File: src/rtl/misr_trace_pkg.sv
// Shared constants and word packing for the MISR trace collector.
// Optional drop counter is enabled with MISR_TRACE_DROP_CNT_EN.
package misr_trace_pkg;

  localparam int unsigned DEF_NBIT_DATA  = 64;
  localparam int unsigned DEF_NR_PORTS   = 2;
  localparam int unsigned DEF_FIFO_DEPTH = 8;
  localparam int unsigned DEF_CNT_W      = 16;
  localparam int unsigned PTR_W          = $clog2(DEF_FIFO_DEPTH);
  localparam int unsigned OCC_W          = $clog2(DEF_FIFO_DEPTH + 1);

  // Rotating by port+1 keeps identical data on different ports distinguishable.
  function automatic logic [DEF_NBIT_DATA-1:0] pack_word(
    input logic [DEF_NBIT_DATA-1:0] pc,
    input logic [DEF_NBIT_DATA-1:0] wdata,
    input int unsigned              port
  );
    int unsigned sh;
    sh = (port + 1) % DEF_NBIT_DATA;
    if (sh == 0) return pc ^ wdata;
    return pc ^ ((wdata << sh) | (wdata >> (DEF_NBIT_DATA - sh)));
  endfunction

endpackage

File: src/rtl/misr_trace_fifo.sv
// Multi-push, single-pop FIFO; pushes are taken in port order up to the free
// slots, where a same-cycle pop already counts as a free slot.
module misr_trace_fifo #(
  parameter int unsigned WIDTH = 64,
  parameter int unsigned DEPTH = 8,
  parameter int unsigned NPUSH = 2
) (
  input  logic                               clk,
  input  logic                               rst,
  input  logic                               flush,
  input  logic [NPUSH-1:0]                   push,
  input  logic [NPUSH-1:0][WIDTH-1:0]        push_data,
  input  logic                               ready,
  output logic [WIDTH-1:0]                   data,
  output logic                               valid,
  output logic                               empty,
  output logic [$clog2(DEPTH+1)-1:0]         count,
  output logic [$clog2(NPUSH+1)-1:0]         dropped
);

  localparam int unsigned PW = $clog2(DEPTH);
  localparam int unsigned CW = $clog2(DEPTH + 1);
  localparam int unsigned AW = $clog2(NPUSH + 1);

  logic [WIDTH-1:0]           mem [DEPTH];
  logic [PW-1:0]              rd_ptr;
  logic [PW-1:0]              wr_ptr;
  logic                       pop;
  logic [CW-1:0]              free;
  logic [AW-1:0]              accepted;
  logic [NPUSH-1:0]           wen;
  logic [NPUSH-1:0][PW-1:0]   waddr;

  assign empty = (count == '0);
  assign valid = !empty;
  assign data  = empty ? '0 : mem[rd_ptr];
  assign pop   = valid && ready && !flush;
  assign free  = CW'(DEPTH) - count + CW'(pop);

  // Assign consecutive slots to requesting ports, lowest index first.
  always_comb begin
    accepted = '0;
    dropped  = '0;
    wen      = '0;
    waddr    = '0;
    for (int unsigned p = 0; p < NPUSH; p++) begin
      if (push[p] && !flush) begin
        if (CW'(accepted) < free) begin
          wen[p]   = 1'b1;
          waddr[p] = wr_ptr + PW'(accepted);
          accepted = accepted + 1'b1;
        end else begin
          dropped = dropped + 1'b1;
        end
      end
    end
  end

  always_ff @(posedge clk or posedge rst) begin
    if (rst) begin
      rd_ptr <= '0;
      wr_ptr <= '0;
      count  <= '0;
    end else if (flush) begin
      rd_ptr <= '0;
      wr_ptr <= '0;
      count  <= '0;
    end else begin
      rd_ptr <= rd_ptr + PW'(pop);
      wr_ptr <= wr_ptr + PW'(accepted);
      count  <= count + CW'(accepted) - CW'(pop);
    end
  end

  always_ff @(posedge clk) begin
    for (int unsigned p = 0; p < NPUSH; p++) begin
      if (wen[p]) mem[waddr[p]] <= push_data[p];
    end
  end

endmodule

File: src/rtl/misr_trace_collector.sv
// Compacts commit-port activity into MISR words and streams them out.
// Define MISR_TRACE_DROP_CNT_EN to add the saturating drop_cnt_o counter.
module misr_trace_collector
  import misr_trace_pkg::*;
#(
  parameter int unsigned NBIT_DATA  = DEF_NBIT_DATA,
  parameter int unsigned NR_PORTS   = DEF_NR_PORTS,
  parameter int unsigned FIFO_DEPTH = DEF_FIFO_DEPTH,
  parameter int unsigned CNT_W      = DEF_CNT_W
) (
  input  logic                                clk_i,
  input  logic                                rst_i,
  input  logic                                en_i,
  input  logic                                flush_i,
  input  logic [NR_PORTS-1:0]                 commit_valid_i,
  input  logic [NR_PORTS-1:0][NBIT_DATA-1:0]  commit_pc_i,
  input  logic [NR_PORTS-1:0][NBIT_DATA-1:0]  commit_wdata_i,
  output logic [NBIT_DATA-1:0]                data_o,
  output logic                                valid_o,
  input  logic                                ready_i,
  output logic                                empty_o,
  output logic [$clog2(FIFO_DEPTH+1)-1:0]     count_o,
  output logic                                overflow_o
`ifdef MISR_TRACE_DROP_CNT_EN
  ,
  output logic [CNT_W-1:0]                    drop_cnt_o
`endif
);

  localparam int unsigned DW = $clog2(NR_PORTS + 1);

  logic [NR_PORTS-1:0][NBIT_DATA-1:0] words;
  logic [NR_PORTS-1:0]                push;
  logic [DW-1:0]                      dropped;

  for (genvar i = 0; i < NR_PORTS; i++) begin : g_word
    assign words[i] = pack_word(commit_pc_i[i], commit_wdata_i[i], i);
  end

  assign push = commit_valid_i & {NR_PORTS{en_i && !flush_i}};

  misr_trace_fifo #(
    .WIDTH (NBIT_DATA),
    .DEPTH (FIFO_DEPTH),
    .NPUSH (NR_PORTS)
  ) u_fifo (
    .clk       (clk_i),
    .rst       (rst_i),
    .flush     (flush_i),
    .push      (push),
    .push_data (words),
    .ready     (ready_i),
    .data      (data_o),
    .valid     (valid_o),
    .empty     (empty_o),
    .count     (count_o),
    .dropped   (dropped)
  );

  // Sticky loss flag, cleared only by flush or reset.
  always_ff @(posedge clk_i or posedge rst_i) begin
    if (rst_i)              overflow_o <= 1'b0;
    else if (flush_i)       overflow_o <= 1'b0;
    else if (dropped != '0) overflow_o <= 1'b1;
  end

`ifdef MISR_TRACE_DROP_CNT_EN
  localparam int unsigned SW = CNT_W + 1;

  logic [CNT_W:0] drop_sum;

  assign drop_sum = {1'b0, drop_cnt_o} + SW'(dropped);

  always_ff @(posedge clk_i or posedge rst_i) begin
    if (rst_i)             drop_cnt_o <= '0;
    else if (flush_i)      drop_cnt_o <= '0;
    else if (drop_sum[CNT_W]) drop_cnt_o <= '1;
    else                   drop_cnt_o <= drop_sum[CNT_W-1:0];
  end
`endif

endmodule

File: config.mk
export PLATFORM = ihp-sg13g2
export DESIGN_NAME = misr_trace_collector
export DESIGN_NICKNAME = d
export VERILOG_FILES = /design/src/rtl/misr_trace_pkg.sv /design/src/rtl/misr_trace_fifo.sv /design/src/rtl/misr_trace_collector.sv
export SDC_FILE = /design/constraint.sdc
export NUM_CORES = 1
export LEC_CHECK = 0
export BUFFER_PORTS_ARGS = -buffer_cell sg13g2_buf_2
export CORE_ASPECT_RATIO = 0.5
export CORE_UTILIZATION = 47
export DETAILED_ROUTE_END_ITERATION = 8
export PLACE_DENSITY = 0.63
export SYNTH_ARGS = -nofsm -noshare
export SYNTH_HDL_FRONTEND = slang
export SYNTH_SLANG_ARGS = --single-unit
File: constraint.sdc
create_clock -name clk_i -period 4.6 [get_ports clk_i]
set_input_delay 1.15 -clock clk_i [delete_from_list [all_inputs] [get_ports clk_i]]
set_output_delay 1.15 -clock clk_i [all_outputs]
set_load 0.005 [all_outputs]
Word level (Yosys, flattened, before mapping):

Memories as Yosys holds them, arrays and structs flattened.
Index checks and enable logic that the tools add are counted.
W data, S select, Z words.

* register bits after elaboration: 11
* latch bits: 0
* RAM bits: 512
* ROM bits: 0
* bits of input ports: 263
* logic and storage cells: 57
* memories kept: 1

Memories
* u_fifo.mem: depth 8, bits a word 64, read ports 1, clocked after memory_dff 0, wr ports 2, line misr_trace_fifo.sv:25 `logic [WIDTH-1:0] mem [DEPTH];`

* add/sub/neg operators: 9
* $mul: 0
* divide/modulo/power cells: 0
* magnitude comparators: 2
* equal/unequal tests: 0
* shift operators: 0
* muxes and demuxes: 26
* bitwise gates (word level): 5
* reduce and logical (&&, ||, !) cells: 10

Operator list (number)
* $xor A64 B64 Y64: 2
* $mux W64: 1
* $or A64 B1 Y64: 1
* $or A64 B2 Y64: 1
* $mux W3: 6
* $mux W1: 12
* $mux W2: 6
* $add A3 B2 Y3: 2
* $logic_and A1 B1 Y1: 5
* $add A2 B1 Y2 const B: 2
* $add A4 B1 Y4: 1
* $add A4 B2 Y4: 1
* $logic_not A4 Y1: 1
* $lt A1 B4 Y1 const A: 1
* $lt A2 B4 Y1: 1
* $mux W4: 1
* $reduce_bool A2 Y1: 2
* $sub A4 B1 Y4: 1
* $sub A4 B4 Y4 const A: 1
* $add A3 B1 Y3: 1
* $and A2 B2 Y2: 1
* $logic_not A1 Y1: 2

Logic depth before layout (Yosys ltp):

Gate-level depths: netlist of run 1.

* word-level depth: 14
* gate-level depth with buffers: 12
* depth with buffers taken out: 7

By module:

From an unflattened synthesis of run 1, not the netlist that was laid out.

* cells, all modules: 3107
* area total of the unflattened synthesis: 53689.2 um2

Modules (own cells, without submodules)
* misr_trace_fifo: times used 1, cells an instance 2972, area each 51729.7 um2
* misr_trace_collector: times used 1, cells an instance 135, area each 1959.6 um2

Least setup slack after synthesis of run 1:

OpenSTA, ideal clock, no wires.

* path type: input-to-reg
* start point: in flush_i
* end point: mem u_fifo.mem[2][10]
* arrival time: 2350 ps
* data required time: 4478 ps
* setup slack: 2128 ps
* stages on the path: 11
* path through: buf_8 nand2b_2 buf_8 xnor2_1 nand3_1 buf_2 and2_2 nor4_2 buf_8 buf_16 mux2_1

RTL lines
* start, declared: line misr_trace_collector.sv:14 `input logic flush_i,`
* end, declared: line misr_trace_fifo.sv:25

==> results of run 1 <==
==> layer usage <==
| layer | vias up | GRT usage (%) | wire, um |
|---|---|---|---|
| Metal5 | - | 0 | 0 |
| Metal4 | 2 | 0.1355 | 2442 |
| Metal3 | 369 | 15.99 | 50930 |
| Metal2 | 10760 | 24.69 | 65320 |
| Metal1 | 12290 | - | - |
==> area by class of cell <==
cell class	instances	share of cell area (%)
Multi-Input combinational cell	2107	40.78
Sequential cell	523	38.32
Timing Repair Buffer	693	8.635
Clock buffer	98	6.648
Tie cell	512	5.558
Inverter	6	0.05699
==> logic make-up (layout without fill, tap and decap cells) <==
family | Yosys count | count (layout) | synth area share (%)
AND/OR/NAND/NOR | 716 | 716 | 9.534
multiplexers | 642 | 642 | 24.70
AO/OA/AOI/OAI | 612 | 612 | 9.727
flip-flops | 523 | 523 | 44.55
buffers and inverters | 390 | 797 | 8.020
XOR/XNOR | 137 | 137 | 3.458
other | 1 | 512 | 0.01262
==> synthesized netlist by cell type <==
cell type / count
a21o_1: 4
a21oi_1: 72
a21oi_2: 3
a221oi_1: 2
and2_1: 6
and2_2: 1
and3_1: 2
buf_1: 192
buf_16: 12
buf_2: 74
buf_4: 59
buf_8: 47
dfrbpq_1: 523
inv_1: 5
inv_4: 1
mux2_1: 514
mux4_1: 128
nand2_1: 587
nand2_2: 1
nand2b_1: 68
nand2b_2: 1
nand3_1: 4
nand3b_1: 2
nand4_1: 7
nor2_1: 13
nor2b_1: 2
nor3_1: 12
nor4_1: 3
nor4_2: 2
o21ai_1: 531
or2_1: 3
or3_1: 1
or4_1: 1
tiehi: 1
xnor2_1: 68
xor2_1: 69
==> critical path: stages <==
cell and delay [ns]:
buf_2 0.09, nand2b_2 0.16, xnor2_1 0.22, buf_1 0.19, o21ai_1 0.74, buf_2 0.34
buf_1 0.19, buf_1 0.19, nand2_1 0.09, o21ai_1 0.05, mux2_1 0.13
==> final timing paths <==
check | depth (start not counted) | slack (ns) | startpoint | end
min reg2reg | 2 | 0.28 | overflow_o$_DFFE_PP0P_ | overflow_o$_DFFE_PP0P_
max reg2reg | 9 | 2.04 | u_fifo.count[0]$_DFF_PP0_ | u_fifo.mem[0][41]$_DFFE_PP_
min | 2 | 0.28 | overflow_o$_DFFE_PP0P_ | overflow_o$_DFFE_PP0P_
max in group asynchronous | 3 | 3.19 | rst_i | u_fifo.wr_ptr[1]$_DFF_PP0_
max | 11 | 1.26 | flush_i | u_fifo.mem[0][41]$_DFFE_PP_
min in group asynchronous | 2 | 1.08 | rst_i | u_fifo.rd_ptr[1]$_DFF_PP0_
==> power groups by stage <==
stage | combinational (mW) | clock (mW) | sequential, mW
global route | 1.80 | 4.81 | 7.22
floorplan | 1.23 | 0 | 7.14
detailed placement | 1.61 | 0 | 7.23
finish | 1.62 | 4.61 | 7.18
CTS | 1.62 | 4.63 | 7.18
global placement | 1.57 | 0 | 7.22
==> flip-flops by register name, summed over array words and instances, names as in the netlist <==
register,flops
overflow_o,1
u_fifo.count,4
u_fifo.mem,512
u_fifo.wr_ptr,3
u_fifo.rd_ptr,3
==> reports/results.tsv, run 1 <==
stage	metric	value	unit
logic_synthesis	yosysWarnings	1	
worst_hold_path	hold_path_class	register to register	
die	die_h	282.3	um
pwr	p_int	10.88	mW
clock_network	h-tree-depth	4	
critical_path	cp_max_fo	8	
grt	grt_pass1_wl	179900	um
pwr	power.switching	2.524	mW
flow_run	cap_viol_max_count	0	
timing	fin_skew	0.004506	ns
timing	rsz0062_at_grt	no	
cells_and_area	drive_above_1_share	12.34	%
logic_synthesis	synth_area_leader_cell	dfrbpq_1	
logic_synthesis	syn_inst	3021	
pwr	seqPwrFrac	53.5	%
grt	antenna_found_initial	0	
timing	relSlewSlack	63.18	%
place	finalWeightedCongestion	0.5011	
grt	gr-total-overflow	0	
route	drtAntennaViolNets	0	
pwr	switching_share	18.82	%
timing	tns	0	ns
timing	min_period	3.336	ns
critical_path	crit_type	input port to register	
place	hpwl	92220	um
timing	worst_pin_slew	0.9233	ns
route	avgViaCountPerCell	5.944	
pwr	peakVddDrop	0.006133	V
route	drc_errors	0	
cells_and_area	synthToLayoutAreaGrowth	16.26	%
pwr	power_frac_comb	12.1	%
cells_and_area	postLayoutCoreUtil	55.04	%
critical_path	cp_data_arrival_time	3.54	ns
die	fp.dieW	529.7	um
grt	grtUsageTotal	10.01	%
pwr	p_leak	3832	nW
timing	final_max_slew_viol_count	0	
status	outcome	finished, violations left	
clock_network	cts_buffers	83	
place	place_ws	0.9561	ns
clock_network	ctsLongestPathBuffers	3	
clock_network	clk_pin_slew	0.02	ns
clock_network	cts_tree	built	
die	nWellTaps	0	
route	wl	118700	um
clock_network	cts.sinks	523	
die	rows	65	
timing	hold_viol	0	
place	port_buffers	333	
logic_synthesis	avgSynthCellArea	19.04	sq um
cells_and_area	layoutNonFillerInstCount	3939	
place	dp_cells	3841	
pwr	powerDensity	200.6	mW/mm^2
clock_network	cts_resized	0	
cells_and_area	fill_cells	6551	
die	initial_core_util	47.34	%
cells_and_area	nets	4189	
die	dieArea	0.1496	sq mm
pwr	pwr-share-clk	34.4	%
cells_and_area	regArea	0.02562	sq mm
cells_and_area	multi_input_area	0.02727	sq mm
logic_synthesis	synth_area	0.05751	sq mm
timing	holdWs	0.2841	ns
cells_and_area	layout_commonest_cell	nand2_1	
timing	fin_ws	1.264	ns
die	num_io_pins	334	
route	avgRoutedWirePerCell	30.13	um
clock_network	cts_setup_buffers	0	
route	vias	23420	
timing	finalCritPeriodShare	72.52	%
cells_and_area	diodes	0	
logic_synthesis	synth.distinct_cells	36	
route	drt_iter0_markers	1169	
route	dr.pass1.iters	5	
critical_path	end_kind	register	
critical_path	start_kind	input port	
logic_synthesis	synthDominantCellAreaShare	44.55	%
cells_and_area	design_area	0.06686	sq mm
grt	grt_max_degree	17	
timing	finalSetupViolCount	0	
pwr	report.power.total	13.41	mW
die	core	0.1215	sq mm
timing	drv_fanout	1	
grt	grt_pass1_vias	24200	
logic_synthesis	synthTopCellsByArea	dfrbpq_1 (45%), mux2_1 (16%), mux4_1 (8.5%)	
clock_network	clk_latency	0.33	ns
logic_synthesis	ys_seq_area_share	44.55	%
timing	fmax	0.2998	GHz
critical_path	worstPathRequired	4.81	ns
clock_network	cts_root_buf	buf_16	
cells_and_area	layout_common_cells	nand2_1 (587), o21ai_1 (531), dfrbpq_1 (523)	
status	violations	fanout limit	
logic_synthesis	ys_ff_latch	523	
place	place_area	0.06242	sq mm
clock_network	cts_hold_buf	0	
Power figures use the tool's default switching activity.
==> run 2: changes to the inputs <==
clock period = 3.2 ns   (was 4.6 ns; I/O delays follow)
==> reports/results.tsv, run 2 (synthesis results as in run 1) <==
stage	metric	value	unit	change
status	outcome	finished, violations left		
status	violations	fanout limit		
route	drt_iter0_markers	1231		+5.3%
timing	worst_pin_slew	0.5754	ns	-0.3479 ns
cells_and_area	layoutNonFillerInstCount	3965		+0.66%
cells_and_area	layout_commonest_cell	nand2_1		
critical_path	cp_data_arrival_time	1.93	ns	-1.61 ns
die	initial_core_util	47.34	%	unchanged
timing	final_max_slew_viol_count	0		unchanged
critical_path	rrSetupSlack	0.97	ns	-1.07 ns
worst_hold_path	hold_path_class	register to register		
timing	min_period	2.726	ns	
cells_and_area	largest_reg_flops	512		unchanged
pwr	peakVddDrop	0.009740	V	+59%
critical_path	start_kind	register		
critical_path	crit_start	u_fifo.rd_ptr[2]$_DFF_PP0_		
cells_and_area	layout_common_cells	nand2_1 (587), o21ai_1 (531), dfrbpq_1 (523)		
die	nWellTaps	0		unchanged
worst_hold_path	min_to	overflow_o$_DFFE_PP0P_		
timing	fin_skew	0.008319	ns	+0.003813 ns
timing	finalSetupViolCount	0		unchanged
grt	grtUsageTotal	10.33	%	+0.32 points
cells_and_area	diodes	0		unchanged
worst_hold_path	hold_depth	2		unchanged
pwr	seqPwrFrac	53.5	%	about the same
clock_network	clk_latency	0.34	ns	about the same
critical_path	reg2reg_depth	9		unchanged
grt	gr-total-overflow	0		unchanged
critical_path	r2r-end	u_fifo.mem[4][56]$_DFFE_PP_		
timing	rsz0062_at_grt	no		
grt	grt_max_degree	17		unchanged
pwr	pwr-share-clk	34.3	%	about the same
timing	relSlewSlack	77.05	%	+14 points
place	port_buffers	333		unchanged
die	num_io_pins	334		unchanged
pwr	power.switching	3.630	mW	+44%
worst_hold_path	hold_start	overflow_o$_DFFE_PP0P_		
critical_path	cp_max_fo	8		unchanged
timing	finalCritPeriodShare	85.20	%	
pwr	p_int	15.65	mW	+44%
die	die_h	282.3	um	unchanged
die	core	0.1215	sq mm	unchanged
clock_network	clk_pin_slew	0.03	ns	about the same
clock_network	ctsLongestPathBuffers	3		unchanged
pwr	p_leak	3835	nW	about the same
route	avgRoutedWirePerCell	31.02	um	+2.9%
pwr	report.power.total	19.28	mW	+44%
grt	antenna_found_initial	0		unchanged
timing	tns	0	ns	unchanged
route	avgViaCountPerCell	5.949		about the same
route	drtAntennaViolNets	0		unchanged
timing	drv_fanout	1		unchanged
cells_and_area	fill_cells	6425		-1.9%
route	vias	23590		+0.74%
cells_and_area	synthToLayoutAreaGrowth	17.05	%	
critical_path	timing.rr.start	u_fifo.count[1]$_DFF_PP0_		
place	dp_cells	3867		+0.68%
critical_path	worstPathRequired	2.40	ns	-2.41 ns
clock_network	cts_buffers	83		unchanged
route	dr.pass1.iters	5		unchanged
pwr	power_frac_comb	12.2	%	about the same
grt	grt_pass1_wl	183300	um	+1.9%
clock_network	cts_root_buf	buf_16		
critical_path	crit_type	register to primary output		
critical_path	end_kind	primary output		
flow_run	cap_viol_max_count	0		unchanged
die	dieArea	0.1496	sq mm	unchanged
clock_network	cts_tree	built		
timing	fmax	0.3668	GHz	
die	fp.dieW	529.7	um	unchanged
place	hpwl	94620	um	+2.6%
place	finalWeightedCongestion	0.5006		about the same
pwr	powerDensity	286.5	mW/mm^2	+43%
route	drc_errors	0		unchanged
die	rows	65		unchanged
timing	holdWs	0.2835	ns	-0.0005500 ns
pwr	switching_share	18.82	%	about the same
cells_and_area	drive_above_1_share	13.19	%	+0.85 points
timing	hold_viol	0		unchanged
cells_and_area	nets	4215		+0.62%
clock_network	h-tree-depth	4		unchanged
grt	grt_pass1_vias	24170		-0.10%
clock_network	cts.sinks	523		unchanged
clock_network	cts_hold_buf	0		unchanged
cells_and_area	postLayoutCoreUtil	55.42	%	+0.37 points
route	wl	123000	um	+3.6%
[run 2: cell types whose count changed in the layout (fill, tap and decap cells not counted)]
cell,before,now
buf_1,314,304
nor2b_2,0,1
buf_4,5,25
buf_8,2,8
nor2b_1,2,1
buf_2,372,382
[run 2: final cells by class]
type | instances | area (sq um) | share of cell area (%)
Timing Repair Buffer | 719 | 6223 | 9.245
Inverter | 6 | 38.10 | 0.05660
Clock buffer | 98 | 4445 | 6.604
Tie cell | 512 | 3716 | 5.520
Multi-Input combinational cell | 2107 | 27270 | 40.51
Sequential cell | 523 | 25620 | 38.06
[run 2: power groups by stage]
stage                     sequential (mW)  clock [mW]  combinational (mW)
final                                10.3        6.61                2.35
after global routing                 10.4        6.90                2.59
after CTS                            10.3        6.65                2.35
after detailed placement             10.4           0                2.33
after global placement               10.4           0                2.28
after floorplan                      10.3           0                1.77
[run 2: what timing repair did]
item / 4_1_cts / 5_1_grt
setup buffers: 0 / 0
setup endpoints to repair: 0 / 8
gates resized for setup: 0 / 1
[run 2: how the worst max path moves through the flow]
stage | endpoint | slack, ns
finish | data_o[54] | 0.47
global placement | u_fifo.mem[7][31]$_DFFE_PP_ | 0.38
global route | data_o[33] | 0.26
floorplan | u_fifo.mem[2][10]$_DFFE_PP_ | 1.08
detailed placement | u_fifo.mem[7][60]$_DFFE_PP_ | 0.33
CTS | data_o[33] | 0.07
[run 2: through the flow]
stage                     setup slack (ns)  cell area [sq um]
final                               0.4737              67320
after floorplan                      1.078              61220
after global routing                0.2606              67320
after global placement              0.3821              62870
after detailed placement            0.3333              62870
after CTS                          0.06994              67310
[run 2: critical path: stages (launching register included)]
cell,delay [ns]
dfrbpq_1,0.39
buf_2,0.28
buf_1,0.36
mux4_1,0.34
nand2b_1,0.05
a21oi_1,0.08
buf_2,0.09
[run 2: routing by layer]
metal | wire [um] | GRT usage [%]
Metal2 | 66800 | 25.14
Metal3 | 53820 | 16.87
Metal5 | 0 | 0
Metal4 | 2364 | 0.01659
==> run 3: changes to the inputs <==
MAX_ROUTING_LAYER = Metal4   (was default)
==> reports/results.tsv, run 3 (synthesis results as in run 1) <==
stage	metric	value	unit	change
status	outcome	finished, violations left		
status	violations	fanout limit		
cells_and_area	drive_above_1_share	13.19	%	unchanged
die	fp.dieW	529.7	um	unchanged
pwr	switching_share	18.81	%	-0.019 points
critical_path	cp_data_arrival_time	1.93	ns	about the same
place	place_ws	0.3333	ns	unchanged
cells_and_area	nets	4215		unchanged
die	rows	65		unchanged
die	nWellTaps	0		unchanged
route	drc_errors	0		unchanged
timing	relSlewSlack	75.48	%	-1.6 points
cells_and_area	synthToLayoutAreaGrowth	17.05	%	unchanged
grt	antenna_found_initial	0		unchanged
route	drt_iter0_markers	1171		-4.9%
pwr	powerDensity	286.4	mW/mm^2	about the same
die	initial_core_util	47.34	%	unchanged
pwr	p_int	15.65	mW	unchanged
clock_network	cts.sinks	523		unchanged
critical_path	start_kind	register		
cells_and_area	fill_cells	6425		unchanged
cells_and_area	layout_common_cells	nand2_1 (587), o21ai_1 (531), dfrbpq_1 (523)		
critical_path	crit_type	register to primary output		
route	vias	23600		+0.034%
pwr	p_leak	3835	nW	unchanged
clock_network	cts_tree	built		
die	die_h	282.3	um	unchanged
cells_and_area	multi_input_area	0.02727	sq mm	unchanged
clock_network	cts_root_buf	buf_16		
route	wl	123100	um	about the same
timing	final_max_slew_viol_count	0		unchanged
timing	fin_ws	0.4684	ns	-0.005307 ns
route	metal2_length	66930	um	+0.20%
grt	gr-total-overflow	0		unchanged
clock_network	clk_pin_slew	0.03	ns	about the same
route	drtAntennaViolNets	0		unchanged
route	dr.pass1.iters	5		unchanged
grt	grtUsageTotal	14.23	%	+3.9 points
pwr	power.switching	3.626	mW	-0.12%
route	route.metal3.wl	54050	um	+0.42%
timing	finalCritPeriodShare	85.36	%	+0.17 points
timing	fmax	0.3661	GHz	-0.19%
worst_hold_path	hold_path_class	register to register		
timing	rsz0062_at_grt	no		
clock_network	clk_latency	0.33	ns	about the same
cells_and_area	regArea	0.02562	sq mm	unchanged
die	dieArea	0.1496	sq mm	unchanged
grt	grt_max_degree	17		unchanged
route	avgViaCountPerCell	5.951		about the same
place	hpwl	94620	um	unchanged
pwr	seqPwrFrac	53.5	%	about the same
timing	worst_pin_slew	0.6149	ns	+0.03949 ns
cells_and_area	largest_reg_flops	512		unchanged
place	finalWeightedCongestion	0.6211		+24%
pwr	pwr-share-clk	34.3	%	about the same
die	num_io_pins	334		unchanged
timing	tns	0	ns	unchanged
grt	grt_pass1_vias	24340		+0.70%
pwr	power_frac_comb	12.2	%	about the same
clock_network	cts_buffers	83		unchanged
pwr	peakVddDrop	0.009765	V	+0.26%
clock_network	cts_setup_buffers	0		unchanged
cells_and_area	layout_commonest_cell	nand2_1		
critical_path	end_kind	primary output		
cells_and_area	diodes	0		unchanged
route	avgRoutedWirePerCell	31.04	um	about the same
route	wl_metal4	2093	um	-11%
timing	finalSetupViolCount	0		unchanged
die	core	0.1215	sq mm	unchanged
clock_network	ctsLongestPathBuffers	3		unchanged
timing	min_period	2.732	ns	+0.005307 ns
clock_network	h-tree-depth	4		unchanged
timing	drv_fanout	1		unchanged
critical_path	cp_max_fo	8		unchanged
timing	fin_skew	0.005932	ns	-0.002387 ns
critical_path	worstPathRequired	2.40	ns	about the same
timing	hold_viol	0		unchanged
place	port_buffers	333		unchanged
grt	grt_pass1_wl	183500	um	+0.11%
flow_run	cap_viol_max_count	0		unchanged
run 3: cell counts in the layout (fill, tap and decap cells not counted):
No cell type changed its count.
run 3: timing repair:
action	CTS	global route
hold endpoints to repair	0	0
resized for setup	0	1
hold buffers	0	0
endpoints found under the setup margin	0	8
run 3: area by class of cell:
type	instances	area share, %
timing repair buffer	719	9.245
clock buffer	98	6.604
sequential	523	38.06
inverter	6	0.05660
multi-input combinational	2107	40.51
tie	512	5.520
run 3: power by group through the flow:
stage | logic, mW | clock network, mW | registers (mW)
floorplan | 1.77 | 0 | 10.3
global placement | 2.28 | 0 | 10.4
detailed placement | 2.33 | 0 | 10.4
CTS | 2.35 | 6.65 | 10.3
global route | 2.59 | 6.90 | 10.4
finish | 2.35 | 6.61 | 10.3
run 3: worst max-delay path: stages (launching register included):
cell and delay (ns):
dfrbpq_1 0.39, buf_2 0.28, buf_1 0.35, mux4_1 0.32
nand2b_1 0.05, a21oi_1 0.10, buf_2 0.11
run 3: stage by stage:
step | power [mW] | instances | area (sq um) | utilization, % | hold WS [ns]
after global routing | 19.89 | 3965 | 67320 | 55.42 | 0.2963
final | 19.28 | 3965 | 67320 | 55.42 | 0.2831
after CTS | 19.32 | 3965 | 67310 | 55.41 | 0.2857
after global placement | 12.66 | 3867 | 62870 | 51.75 | 0.2786
after detailed placement | 12.73 | 3867 | 62870 | 51.75 | 0.2787
after floorplan | 12.03 | 3532 | 61220 | - | 0.2775
run 3: layer usage:
layer | vias to the layer above | part of all wire [%] | track usage, %
Metal2 | 10900 | 54 | 25.03
Metal3 | 347 | 44 | 16.95
Metal5 | - | 0 | -
Metal1 | 12350 | - | -
Metal4 | 0 | 1.7 | 0.04424
run 3: path summary, 6_finish.rpt:
kind	cells after the start	slack [ns]	from	end
worst max register to register	9	0.96	u_fifo.count[1]$_DFF_PP0_	u_fifo.mem[4][56]$_DFFE_PP_
worst max-delay path	6	0.47	u_fifo.rd_ptr[2]$_DFF_PP0_	data_o[57]
worst min-delay path	2	0.28	overflow_o$_DFFE_PP0P_	overflow_o$_DFFE_PP0P_
max in group asynchronous	3	2.13	rst_i	u_fifo.wr_ptr[0]$_DFF_PP0_
worst min register to register	2	0.28	overflow_o$_DFFE_PP0P_	overflow_o$_DFFE_PP0P_
min in group asynchronous	2	0.73	rst_i	u_fifo.rd_ptr[2]$_DFF_PP0_
